### config.mk
export PLATFORM = asap7
export DESIGN_NAME = maxpool_2x2_stream
export DESIGN_NICKNAME = d
export VERILOG_FILES = /design/src/rtl/maxpool_2x2_stream.sv
export SDC_FILE = /design/constraint.sdc
export NUM_CORES = 1
export LEC_CHECK = 0
export ABC_CLOCK_PERIOD_IN_PS = 1110
export BUFFER_PORTS_ARGS = -buffer_cell BUFx3_ASAP7_75t_R
export CAP_MARGIN = 25
export CORE_MARGIN = 1
export CORE_UTILIZATION = 56
export CORNER = BC
export CTS_CLUSTER_DIAMETER = 30
export CTS_CLUSTER_SIZE = 8
export DETAILED_ROUTE_END_ITERATION = 12
export PLACE_DENSITY_LB_ADDON = 0.05
export SYNTH_ARGS = -nofsm -noshare
export SYNTH_HDL_FRONTEND = slang
export SYNTH_SLANG_ARGS = --single-unit
### constraint.sdc
# times in ps, capacitances in fF
create_clock -name clk -period 1110 [get_ports clk]
set_clock_uncertainty 15 [all_clocks]
set_input_delay 55.5 -clock clk [delete_from_list [all_inputs] [get_ports clk]]
set_output_delay 55.5 -clock clk [all_outputs]
set_load 2 [all_outputs]
### src/rtl/maxpool_2x2_stream.sv
// maxpool_2x2_stream: streaming 2x2 / stride-2 max pooling over a raster-ordered
// IN_SIZE x IN_SIZE feature map. One half-row line buffer holds the horizontal
// pair maxima of each even row until the matching odd row arrives.
// Optional build macro: MAXPOOL_RELU_EN fuses a ReLU on the registered output.
module maxpool_2x2_stream #(
  parameter int DATA_WIDTH = 16,
  parameter int IN_SIZE    = 24
) (
  input  logic                         clk,
  input  logic                         reset,
  input  logic                         in_valid,
  input  logic signed [DATA_WIDTH-1:0] in_data,
  output logic signed [DATA_WIDTH-1:0] out_data,
  output logic                         out_valid,
  output logic                         frame_done
);

  localparam int HALF = IN_SIZE / 2;
  localparam int CW   = (IN_SIZE > 2) ? $clog2(IN_SIZE) : 1;
  localparam int AW   = (HALF > 1) ? $clog2(HALF) : 1;
  localparam logic [CW-1:0] LAST_IDX = CW'(IN_SIZE - 1);
  // Last odd coordinate that closes a full 2x2 window (drops a trailing odd line).
  localparam logic [CW-1:0] LAST_ODD = CW'(2 * HALF - 1);

  function automatic logic signed [DATA_WIDTH-1:0] smax(
    input logic signed [DATA_WIDTH-1:0] a,
    input logic signed [DATA_WIDTH-1:0] b
  );
    return (a > b) ? a : b;
  endfunction

  function automatic logic signed [DATA_WIDTH-1:0] out_act(
    input logic signed [DATA_WIDTH-1:0] a
  );
`ifdef MAXPOOL_RELU_EN
    // max and ReLU commute, so clamping once at the output is exact.
    return (a < 0) ? '0 : a;
`else
    return a;
`endif
  endfunction

  logic [CW-1:0]                 col_q, col_d;
  logic [CW-1:0]                 row_q, row_d;
  logic signed [DATA_WIDTH-1:0]  hold_q, hold_d;
  logic signed [DATA_WIDTH-1:0]  out_data_q, out_data_d;
  logic                          out_valid_q, out_valid_d;
  logic                          frame_done_q, frame_done_d;
  logic signed [DATA_WIDTH-1:0]  linebuf [HALF];
  logic signed [DATA_WIDTH-1:0]  pair_max;
  logic [AW-1:0]                 lb_idx;
  logic                          lb_we;

  // Next-state: raster counters, horizontal pair max, line-buffer write, output.
  always_comb begin
    col_d        = col_q;
    row_d        = row_q;
    hold_d       = hold_q;
    out_data_d   = out_data_q;
    out_valid_d  = 1'b0;
    frame_done_d = 1'b0;
    lb_we        = 1'b0;
    lb_idx       = AW'(col_q >> 1);
    pair_max     = smax(hold_q, in_data);
    if (in_valid) begin
      if (!col_q[0]) begin
        hold_d = in_data;
      end else if (!row_q[0]) begin
        lb_we = 1'b1;
      end else begin
        out_data_d   = out_act(smax(linebuf[lb_idx], pair_max));
        out_valid_d  = 1'b1;
        frame_done_d = (row_q == LAST_ODD) && (col_q == LAST_ODD);
      end
      if (col_q == LAST_IDX) begin
        col_d = '0;
        row_d = (row_q == LAST_IDX) ? '0 : row_q + 1'b1;
      end else begin
        col_d = col_q + 1'b1;
      end
    end
  end

  // Control and output registers with synchronous reset.
  always_ff @(posedge clk) begin
    if (reset) begin
      col_q        <= '0;
      row_q        <= '0;
      hold_q       <= '0;
      out_data_q   <= '0;
      out_valid_q  <= 1'b0;
      frame_done_q <= 1'b0;
    end else begin
      col_q        <= col_d;
      row_q        <= row_d;
      hold_q       <= hold_d;
      out_data_q   <= out_data_d;
      out_valid_q  <= out_valid_d;
      frame_done_q <= frame_done_d;
    end
  end

  // Line buffer of even-row pair maxima; always written before it is read.
  always_ff @(posedge clk) begin
    if (lb_we && !reset) begin
      linebuf[lb_idx] <= pair_max;
    end
  end

  assign out_data   = out_data_q;
  assign out_valid  = out_valid_q;
  assign frame_done = frame_done_q;

endmodule

# --- Word-level counts from Yosys, hierarchy flattened ---
# Memory sizes are Yosys's and may differ from the RTL's. A register that Yosys moved wholly into a read port is not among the register bits.
# Cells that the tools add are included.
# Widths: inputs -> output; s select.
op_classes:
  add_sub_neg: 2
  magnitude_cmp: 2
  eq_ne: 2
  muxes: 12
  bitwise_logic: 3
  n_reduce_logical: 8
ops:
  columns: ["operator", "count"]
  rows:
  - ["$gt 16x16->1", 2]
  - ["$mux 16", 2]
  - ["$add 5x1->5 const B", 2]
  - ["$eq 5x5->1 const B", 2]
  - ["$mux 5", 2]
  - ["$mux 4", 2]
  - ["$mux 1", 6]
  - ["$reduce_and 2->1", 2]
  - ["$reduce_or 4->1", 1]
  - ["$not 1->1", 3]
  - ["$reduce_and 3->1", 1]
  - ["$reduce_or 3->1", 1]
  - ["$logic_and 1x1->1", 2]
  - ["$logic_not 1->1", 1]
word_totals:
  regBits: 44
  ram_bits: 192
  input_bits: 19
  out_inout_bits: 18
  word_cells: 36
  n_memories: 1
memory_table:
  columns: ["name", "depth", "word_bits", "rd", "rd_clocked_by_memory_dff", "wr", "line_no", "text"]
  rows:
  - ["linebuf", 12, 16, 1, 1, 1, "49", "logic signed [DATA_WIDTH-1:0] linebuf [HALF];"]

# --- Depth between registers and ports, before layout ---
# Gate-level depths: netlist of run 1.
logic_depth:
  ltp_word: 6
  ltp_mapped: 16
  mapped_depth_nobuf: 12

# --- Least setup slack after synthesis of run 1 ---
# OpenSTA, ideal clock, no wires.
synth_timing:
  path_kind: "input to register"
  startpoint: "in in_data[2]"
  endpoint: "reg out_data_q[10], in the netlist out_data[10]"
  setup_ps: 15.2
  t_arrival_ps: 394.9
  required_time_ps: 1079.8
  setup_slack_ps: 685.0
  cell_stages: 14
  path_buffers: 2
  path_cell_list: "AO22x2 > OR5x1 > OR5x1 > AND2x4 > BUFx6f > OA211x2 > AO21x2 > AOI22x1 > AND5x2 > AND4x1 > AOI211x1 > NOR2x1 > BUFx2 > OA211x2"
synth_between:
  elab_chain_cells: 4
synth_rtl:
  columns: ["element", "line_no", "text"]
  rows:
  - ["from (decl)", "12", "input logic signed [DATA_WIDTH-1:0] in_data,"]
  - ["$gt 16x16->1", "29", "return (a > b) ? a : b;"]
  - ["$mux 16 (*)", "29", null]
  - ["$gt 16x16->1", "29", null]
  - ["$mux 16 (*)", "29", null]
  - ["to (signal assigned)", "97", "out_data_q <= out_data_d;"]
  - ["to (decl)", "46", "logic signed [DATA_WIDTH-1:0] out_data_q, out_data_d;"]
# Every way passes the cells marked *; elsewhere a longest branch is shown, timed or not.
# A chain may end at the register's enable or synchronous reset.

==> impl_metrics.json, run 1 <==
{
  "core_area_um2": 311.8,
  "synthArstFlopShare_pct": 0,
  "setup_viol": 0,
  "p_total_uw": 846.9,
  "numCtsBuffers": 35,
  "cts-root-buf": "BUFx4",
  "finalSetupTns_ps": 0,
  "die_h_um": 19.80,
  "wl_per_cell_um": 2.339,
  "synth_seq_cells": 240,
  "cts_setup_buffers": 0,
  "slowest_stage": "INVx1",
  "worstMarginPinSlew_ps": 222.7,
  "fin_util_pct": 59.90,
  "n_antenna_cell": 0,
  "synthToLayoutAreaGrowth_pct": 5.319,
  "fillers": 1712,
  "grt.total_usage_pct": 11.20,
  "gp_congestion": 0.6060,
  "rows": 65,
  "max_cap_violations": 0,
  "synth_area_um2": 177.3,
  "clkTransAtPathRegs_ps": 11,
  "clock.fmax_ghz": 1.660,
  "period_share_pct": 54.27,
  "drc": 0,
  "vias": 12210,
  "viasPerCell": 7.785,
  "clkSinkCount": 240,
  "grt_pass1_vias": 10730,
  "drt_wl_total_um": 3668,
  "hpwl_um": 2390,
  "seqCellArea_um2": 70.01,
  "start_util_pct": 56.88,
  "final_max_slew_viol_count": 0,
  "insertion_delay_ps": 71,
  "dieArea_um2": 391.8,
  "ys_seq_area_share_pct": 39.46,
  "drive_above_1_share_pct": 26.63,
  "grt-ovfl-total": 0,
  "syn_inst": 1436,
  "grt_max_degree": 64,
  "period_needed_ps": 602.4,
  "cp_max_fo": 53,
  "ir_worst_vdd_mv": 0.9992,
  "p_leak_uw": 0.1273,
  "fp.dieW_um": 19.80,
  "rsz0062_at_grt": "false",
  "worst_setup_path_start_kind": "flip-flop",
  "min_path_type": "in -> reg",
  "cp.required_ps": 1155,
  "cpPeakStageDelay_ps": 105,
  "final_nets": 1449,
  "rrSetupSlack_ps": 508,
  "path_cells": "BUFx3, INVx1, OA211x2, OR3x1, AND3x1, AO21x1, XNOR2x2, AND5x2, AND4x1, AOI211x1, NOR2x1, OA211x2",
  "layout_commonest_cell": "DFFHQNx1",
  "multi_input_area_um2": 93.21,
  "critPathCaptureType": "flip-flop",
  "drtAntennaViolNets": 0,
  "port_buffers": 36,
  "io_pins": 37,
  "final_cells": 1568,
  "placed_cells": 1502,
  "ys.flop_type": "DFFHQNx1",
  "p_per_area_nw_per_um2": 4534,
  "drt_iter0_drc": 287,
  "cts_resized": 0,
  "hold_ws_ps": 4.405,
  "synth_nets": 1455,
  "clk_path_buf_depth": 3,
  "cpMostUsedCell": "OA211x2",
  "cts_htree_levels": 2,
  "cp_data_arrival_time_ps": 647,
  "most-common-layout-cells": "DFFHQNx1 (239), AO21x1 (227), NOR2x1 (195)",
  "cts_tree": "built",
  "slew_headroom_pct": 30.40,
  "status": "completed",
  "cts_hold_buf": 19,
  "ys_warn_count": 1,
  "criticalPathCategory": "reg -> reg",
  "hold_viol": 0,
  "ys_types": 37,
  "grt_pass1_wl_um": 5582,
  "dr.pass1.iters": 6,
  "syn_area_per_cell_um2": 0.1235
}
synth_stat cells, types with 3 or more instances:
library cell / instances / area, µm²
OAI21x1: 25 / 2.916
OR2x2: 34 / 2.974
MAJx2: 8 / 1.050
AND3x1: 30 / 2.624
OA22x2: 3 / 0.4374
OA21x2: 51 / 5.205
AO21x1: 227 / 19.86
XNOR2x2: 18 / 2.887
OA211x2: 125 / 14.58
OR3x1: 35 / 3.062
AO211x2: 3 / 0.6998
OR5x1: 4 / 0.4666
NOR2x1: 195 / 17.06
AOI21x1: 8 / 0.9331
AND5x1: 3 / 0.3499
XNOR2x1: 5 / 0.8748
DFFHQNx1: 240 / 69.98
AO221x1: 4 / 0.5832
INVx1: 133 / 5.817
NAND2x1: 115 / 10.06
AO21x2: 5 / 0.5103
AND2x2: 17 / 1.487
BUFx2: 109 / 7.946
AND4x1: 3 / 0.3062
AO22x1: 3 / 0.3937
OR4x1: 18 / 1.837
worst max-delay path, delay by kind of cell, from the launching register on:
| kind | cells | cell delay [ps] |
|---|---|---|
| DFF | 1 | 36 |
| xor gates and xnor gates | 1 | 26 |
| AOI/OAI and AO/OA | 4 | 185 |
| buffers and inverters | 2 | 139 |
| and+or+nand+nor | 5 | 151 |
logic make-up (layout without fill, tap and decap cells):
logic type	after synthesis	in the layout	share of synthesized area [%]
buffers and inverters	245	247	7.975
AO/OA/AOI/OAI	461	461	26.65
flip-flops	240	240	39.46
XOR/XNOR	24	24	2.212
adder cells (fa/ha/maj)	8	8	0.5920
AND/OR/NAND/NOR	458	458	23.11
report_power, final:
part | switching, µW | internal, µW | leakage (µW)
registers | 17.3 | 357 | 0.0331
clock network | 117 | 157 | 0.00591
logic | 99.4 | 99.8 | 0.0883
per-stage QoR:
| step | worst slack (ps) | area [µm²] |
|---|---|---|
| 2_1_floorplan | 685.0 | 177.3 |
| 3_3_place_gp | 536.9 | 176.6 |
| 3_5_place_dp | 533.4 | 177.9 |
| 4_1_cts | 535.2 | 186.2 |
| 5_1_grt | 498.4 | 186.8 |
| 6_report | 507.6 | 186.8 |
layer usage:
layer / GRT usage, % / part of all wire (%) / wire (µm)
M2: 27.88 / 43 / 1567
M3: 22.32 / 47 / 1734
M4: 1.898 / 7.4 / 271
M5: 2.339 / 2.6 / 94
M6: 0 / 0 / 0
M7: 0 / 0 / 0
cell type report:
| class | count | share of cell area [%] |
|---|---|---|
| sequential | 240 | 37.49 |
| timing repair buffer | 69 | 3.739 |
| multi-input combinational | 951 | 49.91 |
| clock buffer | 44 | 3.685 |
| tap | 130 | 2.030 |
| inverter | 133 | 3.115 |
| clock inverter | 1 | 0.03903 |
state kept, by name (all words and copies together), names as in the netlist, named ones only:
| name | cells |
|---|---|
| linebuf | 192 |
| hold_q | 16 |
| out_data | 16 |
| col_q | 5 |
| row_q | 5 |
| frame_done | 1 |
| out_valid | 1 |
worst paths after layout:
| path | startpoint | to | cells past startpoint |
|---|---|---|---|
| setup / recovery | flip-flop | out_data[3] | 12 |
| hold / removal | in_data[1] | hold_q[1] | 3 |
| setup reg to reg | flip-flop | out_data[3] | 12 |
| hold reg to reg | linebuf[7][8] | linebuf[7][8] | 2 |
No activity file was read; power rests on OpenSTA's default activity.
==> inputs of run 2 (changes only) <==
ABC_AREA = 1   (was unset)
ABC_CLOCK_PERIOD_IN_PS = 590   (was 1110)
clock period = 590 ps   (was 1110 ps; I/O delays follow)
==> run 2 against run 1 <==
  * Count of clock-buffer cells in the layout is 7 lower
  * Power grew 99%
  * First-iteration DRC count decreased by 34%
==> impl_metrics.json, run 2 <==
{
  "status": "completed",
  "yosysTopAreaCellShare_pct": 34.95,
  "cp_max_fo": 22,
  "die_h_um": 20.91,
  "cpPeakStageDelay_ps": 64,
  "synthArstFlopShare_pct": 0,
  "rows": 69,
  "synthToLayoutAreaGrowth_pct": 4.747,
  "pre_cts_ws_ps": 81.31,
  "worstMarginPinSlew_ps": 218.8,
  "layout_commonest_cell": "AO21x1",
  "ys_warn_count": 1,
  "min_path_type": "in -> reg",
  "grt-ovfl-total": 0,
  "slew_headroom_pct": 31.61,
  "critPathCaptureType": "flip-flop",
  "gp_congestion": 0.5449,
  "n_antenna_cell": 0,
  "ys_seq_area_share_pct": 34.95,
  "cp_data_arrival_time_ps": 579,
  "numCtsBuffers": 35,
  "p_total_uw": 1681,
  "max_cap_violations": 0,
  "ys_top_cells_by_count": "AO21x1 (340), DFFHQNx1 (240), AOI21x1 (200)",
  "path_cells": "XNOR2x1, NOR2x1, NAND2x2, NOR2x2, NAND3x2, BUFx6f, NAND3x1, NAND2x1, NOR2x1, OA21x2, AOI21x1, OAI21x1, OAI21x1, INVx4, NAND2x1, NAND2x1, AOI21x1, BUFx2",
  "ys.flop_type": "DFFHQNx1",
  "syn_area_per_cell_um2": 0.1220,
  "final_max_slew_viol_count": 0,
  "largest-register": "linebuf",
  "cts_setup_buffers": 0,
  "yosysMostFrequentCell": "AO21x1",
  "dr.pass1.iters": 4,
  "wl_per_cell_um": 2.295,
  "synth_area_um2": 200.2,
  "drive_above_1_share_pct": 20.48,
  "cts-root-buf": "BUFx4",
  "drtAntennaViolNets": 0,
  "finalSetupTns_ps": 0,
  "worst_setup_path_start_kind": "flip-flop",
  "yosysTopAreaCell": "DFFHQNx1",
  "setup_viol": 0,
  "cts_hold_buf": 55,
  "synth_nets": 1661,
  "cts_resized": 0,
  "ys_types": 33,
  "largest_register_ff_count": 192,
  "vias": 13670,
  "synthTopCellsByArea": "DFFHQNx1 (35%), AO21x1 (15%), AOI21x1 (12%)",
  "criticalPathCategory": "reg -> reg",
  "cp.required_ps": 637,
  "core_area_um2": 351.1,
  "start_util_pct": 57.03,
  "clkSinkCount": 240,
  "grt_pass1_vias": 12340,
  "final_nets": 1677,
  "ir_worst_vdd_mv": 1.965,
  "grt_max_degree": 95,
  "cts_htree_levels": 2,
  "p_leak_uw": 0.1385,
  "p_per_area_nw_per_um2": 8016,
  "syn_inst": 1642,
  "fp.dieW_um": 20.91,
  "hpwl_um": 2703,
  "io_pins": 37,
  "dieArea_um2": 437.2,
  "clk_path_buf_depth": 3,
  "clkTransAtPathRegs_ps": 11,
  "cts_tree": "built",
  "viasPerCell": 7.600,
  "slowest_stage": "DFFHQNx1",
  "period_share_pct": 90.13,
  "hold_viol": 0,
  "setup_ws_ps": 58.20,
  "grt_pass1_wl_um": 6429,
  "port_buffers": 36,
  "synth_seq_cells": 240,
  "grt.total_usage_pct": 11.42,
  "drt_wl_total_um": 4126,
  "insertion_delay_ps": 72,
  "rsz0062_at_grt": "false",
  "drc": 0,
  "most-common-layout-cells": "AO21x1 (340), DFFHQNx1 (239), AOI21x1 (200)",
  "period_needed_ps": 531.8,
  "cpMostUsedCell": "NAND2x1",
  "clock.fmax_ghz": 1.880,
  "drt_iter0_drc": 188
}
## run 2: changes by cell type in the layout (fill, tap and decap cells not counted), sizes merged, moves of 34 or more
| cell | change |
|---|---|
| AND2 | +109 |
| AO21 | +108 |
| AOI21 | +192 |
| OA21 | -37 |
| OA211 | -105 |
| OR2 | -34 |
| OR3 | -35 |
## run 2: final timing paths
check	cells past startpoint	slack, ps	endpoint	from
max	18	58	out_data[3]	hold_q[13]
min	4	3	out_data[2]	reset
max reg2reg	18	58	out_data[3]	hold_q[13]
min reg2reg	2	30	linebuf[7][13]	linebuf[7][13]
## run 2: logic make-up after synthesis
family          after synthesis  share of synthesized area (%)
compound gates              633                          31.86
xor+xnor                     27                          2.221
fa+ha+maj                     2                         0.1311
buf+inv                     256                          7.966
flops                       240                          34.95
simple gates                484                          22.87
## run 2: layout make-up
type,count,area [µm²]
clock buffer,37,6.269
clock inverter,2,0.4228
fill,1953,141.4
inverter,127,5.613
multi-input combinational,1146,114.3
sequential,240,70.00
tap,138,4.024
timing repair buffer,108,9.113
## run 2: stage by stage
| stage | hold slack [ps] | cell area (µm²) | utilization, % | cells |
|---|---|---|---|---|
| after floorplan | 25.58 | 200.2 | - | 1642 |
| after global placement | 29.60 | 198.8 | 56.63 | 1703 |
| after detailed placement | 29.89 | 199.0 | 56.69 | 1704 |
| after CTS | 0.1681 | 209.7 | 59.74 | 1798 |
| after global routing | 1.148 | 209.7 | 59.74 | 1798 |
| final | 2.549 | 209.7 | 59.74 | 1798 |
## run 2: critical path, delay by kind of cell, from the launching register on
kind,cells,cell delay [ps]
buffers and inverters,3,86
xor gates and xnor gates,1,23
and+or+nand+nor,9,196
DFF,1,64
AOI/OAI and AO/OA,5,111
## run 2: power breakdown
part / switching, µW / internal, µW
Clock: 220 / 277
Sequential: 27.4 / 670
Combinational: 301 / 187
Total: 548 / 1130
## run 2: routing by layer
metal / routed length (µm) / up-vias / track usage, % / share of wire, %
M1: - / 5415 / - / -
M5: 75 / 0 / 1.723 / 1.8
M6: 0 / 0 / 0 / 0
M3: 2019 / 637 / 23.78 / 49
M7: 0 / - / 0 / 0
M4: 291 / 82 / 1.752 / 7.1
M2: 1740 / 7531 / 28.03 / 42
==> inputs of run 3 (changes only) <==
CORE_UTILIZATION = 30   (was 56)
RECOVER_POWER = 50   (was unset)
==> run 3 against run 2 <==
  * Die area up 77%
  * Non-clock buffer count is 1 higher
  * Worst setup slack worse by 8.5 ps
  * Clock power increased by 63%
  * Critical path depth rose by 2
  * Register-to-register slack got worse by 9 ps
  * Worst hold slack gained 4.1 ps
  * Largest power group is now clock
  * Highest routed layer unchanged
==> impl_metrics.json, run 3 (synthesis results as in run 2) <==
{
  "setup_viol": 0,
  "cts_htree_levels": 2,
  "most-common-layout-cells": "AO21x1 (340), DFFHQNx1 (239), AOI21x1 (200)",
  "cts_setup_buffers": 0,
  "drc": 0,
  "clkSinkCount": 240,
  "layout_commonest_cell": "AO21x1",
  "numCtsBuffers": 35,
  "io_pins": 37,
  "grt-ovfl-total": 0,
  "min_path_type": "in -> reg",
  "grt_pass1_wl_um": 7439,
  "min_path_cells": 4,
  "placed_cells": 1805,
  "power_frac_comb_pct": 24.4,
  "ir_worst_vdd_mv": 2.559,
  "start_util_pct": 30.31,
  "grt_pass1_vias": 12470,
  "pwr-share-clk_pct": 40.5,
  "core_area_um2": 660.7,
  "cts_resized": 0,
  "largest-register": "linebuf",
  "hpwl_um": 3407,
  "p_int_uw": 1380,
  "p_total_uw": 2003,
  "cts_hold_buf": 55,
  "p_leak_uw": 0.1428,
  "status": "completed",
  "rr_worst_depth": 20,
  "wl_per_cell_um": 2.656,
  "critPathCaptureType": "flip-flop",
  "cts_tree": "built",
  "final_cells": 1899,
  "cts-root-buf": "BUFx8",
  "grt.total_usage_pct": 7.840,
  "clkTransAtPathRegs_ps": 8,
  "rows": 95,
  "period_needed_ps": 540.3,
  "cp.required_ps": 626,
  "drt_wl_total_um": 5044,
  "finalSetupTns_ps": 0,
  "die_h_um": 27.84,
  "slew_headroom_pct": 44.74,
  "drive_above_1_share_pct": 20.35,
  "fp.dieW_um": 27.84,
  "hold_viol": 0,
  "final_nets": 1678,
  "synthToLayoutAreaGrowth_pct": 8.191,
  "grt_max_degree": 75,
  "cp_data_arrival_time_ps": 577,
  "largest_register_ff_count": 192,
  "seq_power_share_pct": 35.1,
  "n_antenna_cell": 0,
  "clk_path_buf_depth": 3,
  "worstMarginPinSlew_ps": 176.8,
  "dr.pass1.iters": 6,
  "rsz0062_at_grt": "false",
  "netSwitchingFraction_pct": 31.09,
  "viasPerCell": 7.101,
  "cp_max_fo": 20,
  "dieArea_um2": 774.8,
  "vias": 13480,
  "drtAntennaViolNets": 0,
  "criticalPathCategory": "reg -> reg",
  "gp_congestion": 0.5434,
  "switchingPower_uw": 622.7,
  "drt_iter0_drc": 221,
  "worst_setup_path_start_kind": "flip-flop",
  "p_per_area_nw_per_um2": 9247,
  "final_max_slew_viol_count": 0,
  "port_buffers": 36,
  "period_share_pct": 91.58,
  "clock.fmax_ghz": 1.851,
  "max_cap_violations": 0,
  "insertion_delay_ps": 69
}
-- run 3: changes by cell type in the layout (fill, tap and decap cells not counted), sizes merged --
cell  before  now
BUF      145  146
-- run 3: final timing paths --
check             slack (ps)      startpoint              to
setup / recovery          50      hold_q[13]     out_data[0]
hold / removal             7           reset     out_data[2]
setup reg to reg          50      hold_q[13]     out_data[0]
hold reg to reg           30  linebuf[7][13]  linebuf[7][13]
-- run 3: stage by stage --
| step | worst slack [ps] | cell area [µm²] | utilization, % | hold slack, ps |
|---|---|---|---|---|
| final | 49.67 | 216.6 | 32.79 | 6.616 |
| after global routing | 27.28 | 216.6 | 32.79 | 4.665 |
| after CTS | 59.81 | 217.1 | 32.86 | 0.7401 |
| after detailed placement | 65.67 | 201.7 | 30.53 | 29.56 |
| after global placement | 70.65 | 201.7 | 30.53 | 29.46 |
| after floorplan | 215.6 | 200.2 | - | 25.58 |
-- run 3: worst max-delay path, stage by stage (launching register included) --
cell	delay, ps
DFFHQNx1	62
XNOR2x1	26
NOR2x1	10
NAND2x1	15
NOR2x1	24
OAI21x1	16
AOI21x1	50
BUFx6f	33
AOI21x1	15
INVx1	18
NAND2x1	8
BUFx3	25
NAND2x1	16
AOI21x1	10
AOI21x1	12
AOI21x1	9
OAI21x1	60
INVx4	36
NAND2x1	18
NAND2x1	9
AOI21x1	10
-- run 3: power by group through the flow --
stage	combinational, µW	clock, µW	sequential, µW
floorplan	452	0	706
global placement	485	0	718
detailed placement	485	0	718
CTS	496	823	704
global route	516	849	704
finish	489	810	703
-- run 3: layout make-up --
| type | count | area (µm²) |
|---|---|---|
| fill | 3106 | 444.0 |
| multi-input combinational | 1146 | 114.1 |
| sequential | 240 | 70.00 |
| clock buffer | 37 | 10.89 |
| timing repair buffer | 109 | 8.544 |
| tap | 238 | 6.940 |
| inverter | 127 | 5.613 |
| clock inverter | 2 | 0.5249 |
-- run 3: layer usage --
layer | GRT usage, % | routed length [µm]
M7 | 0 | 0
M6 | 0 | 0
M5 | 1.246 | 86
M4 | 1.496 | 195
M3 | 16.54 | 2511
M2 | 18.62 | 2251
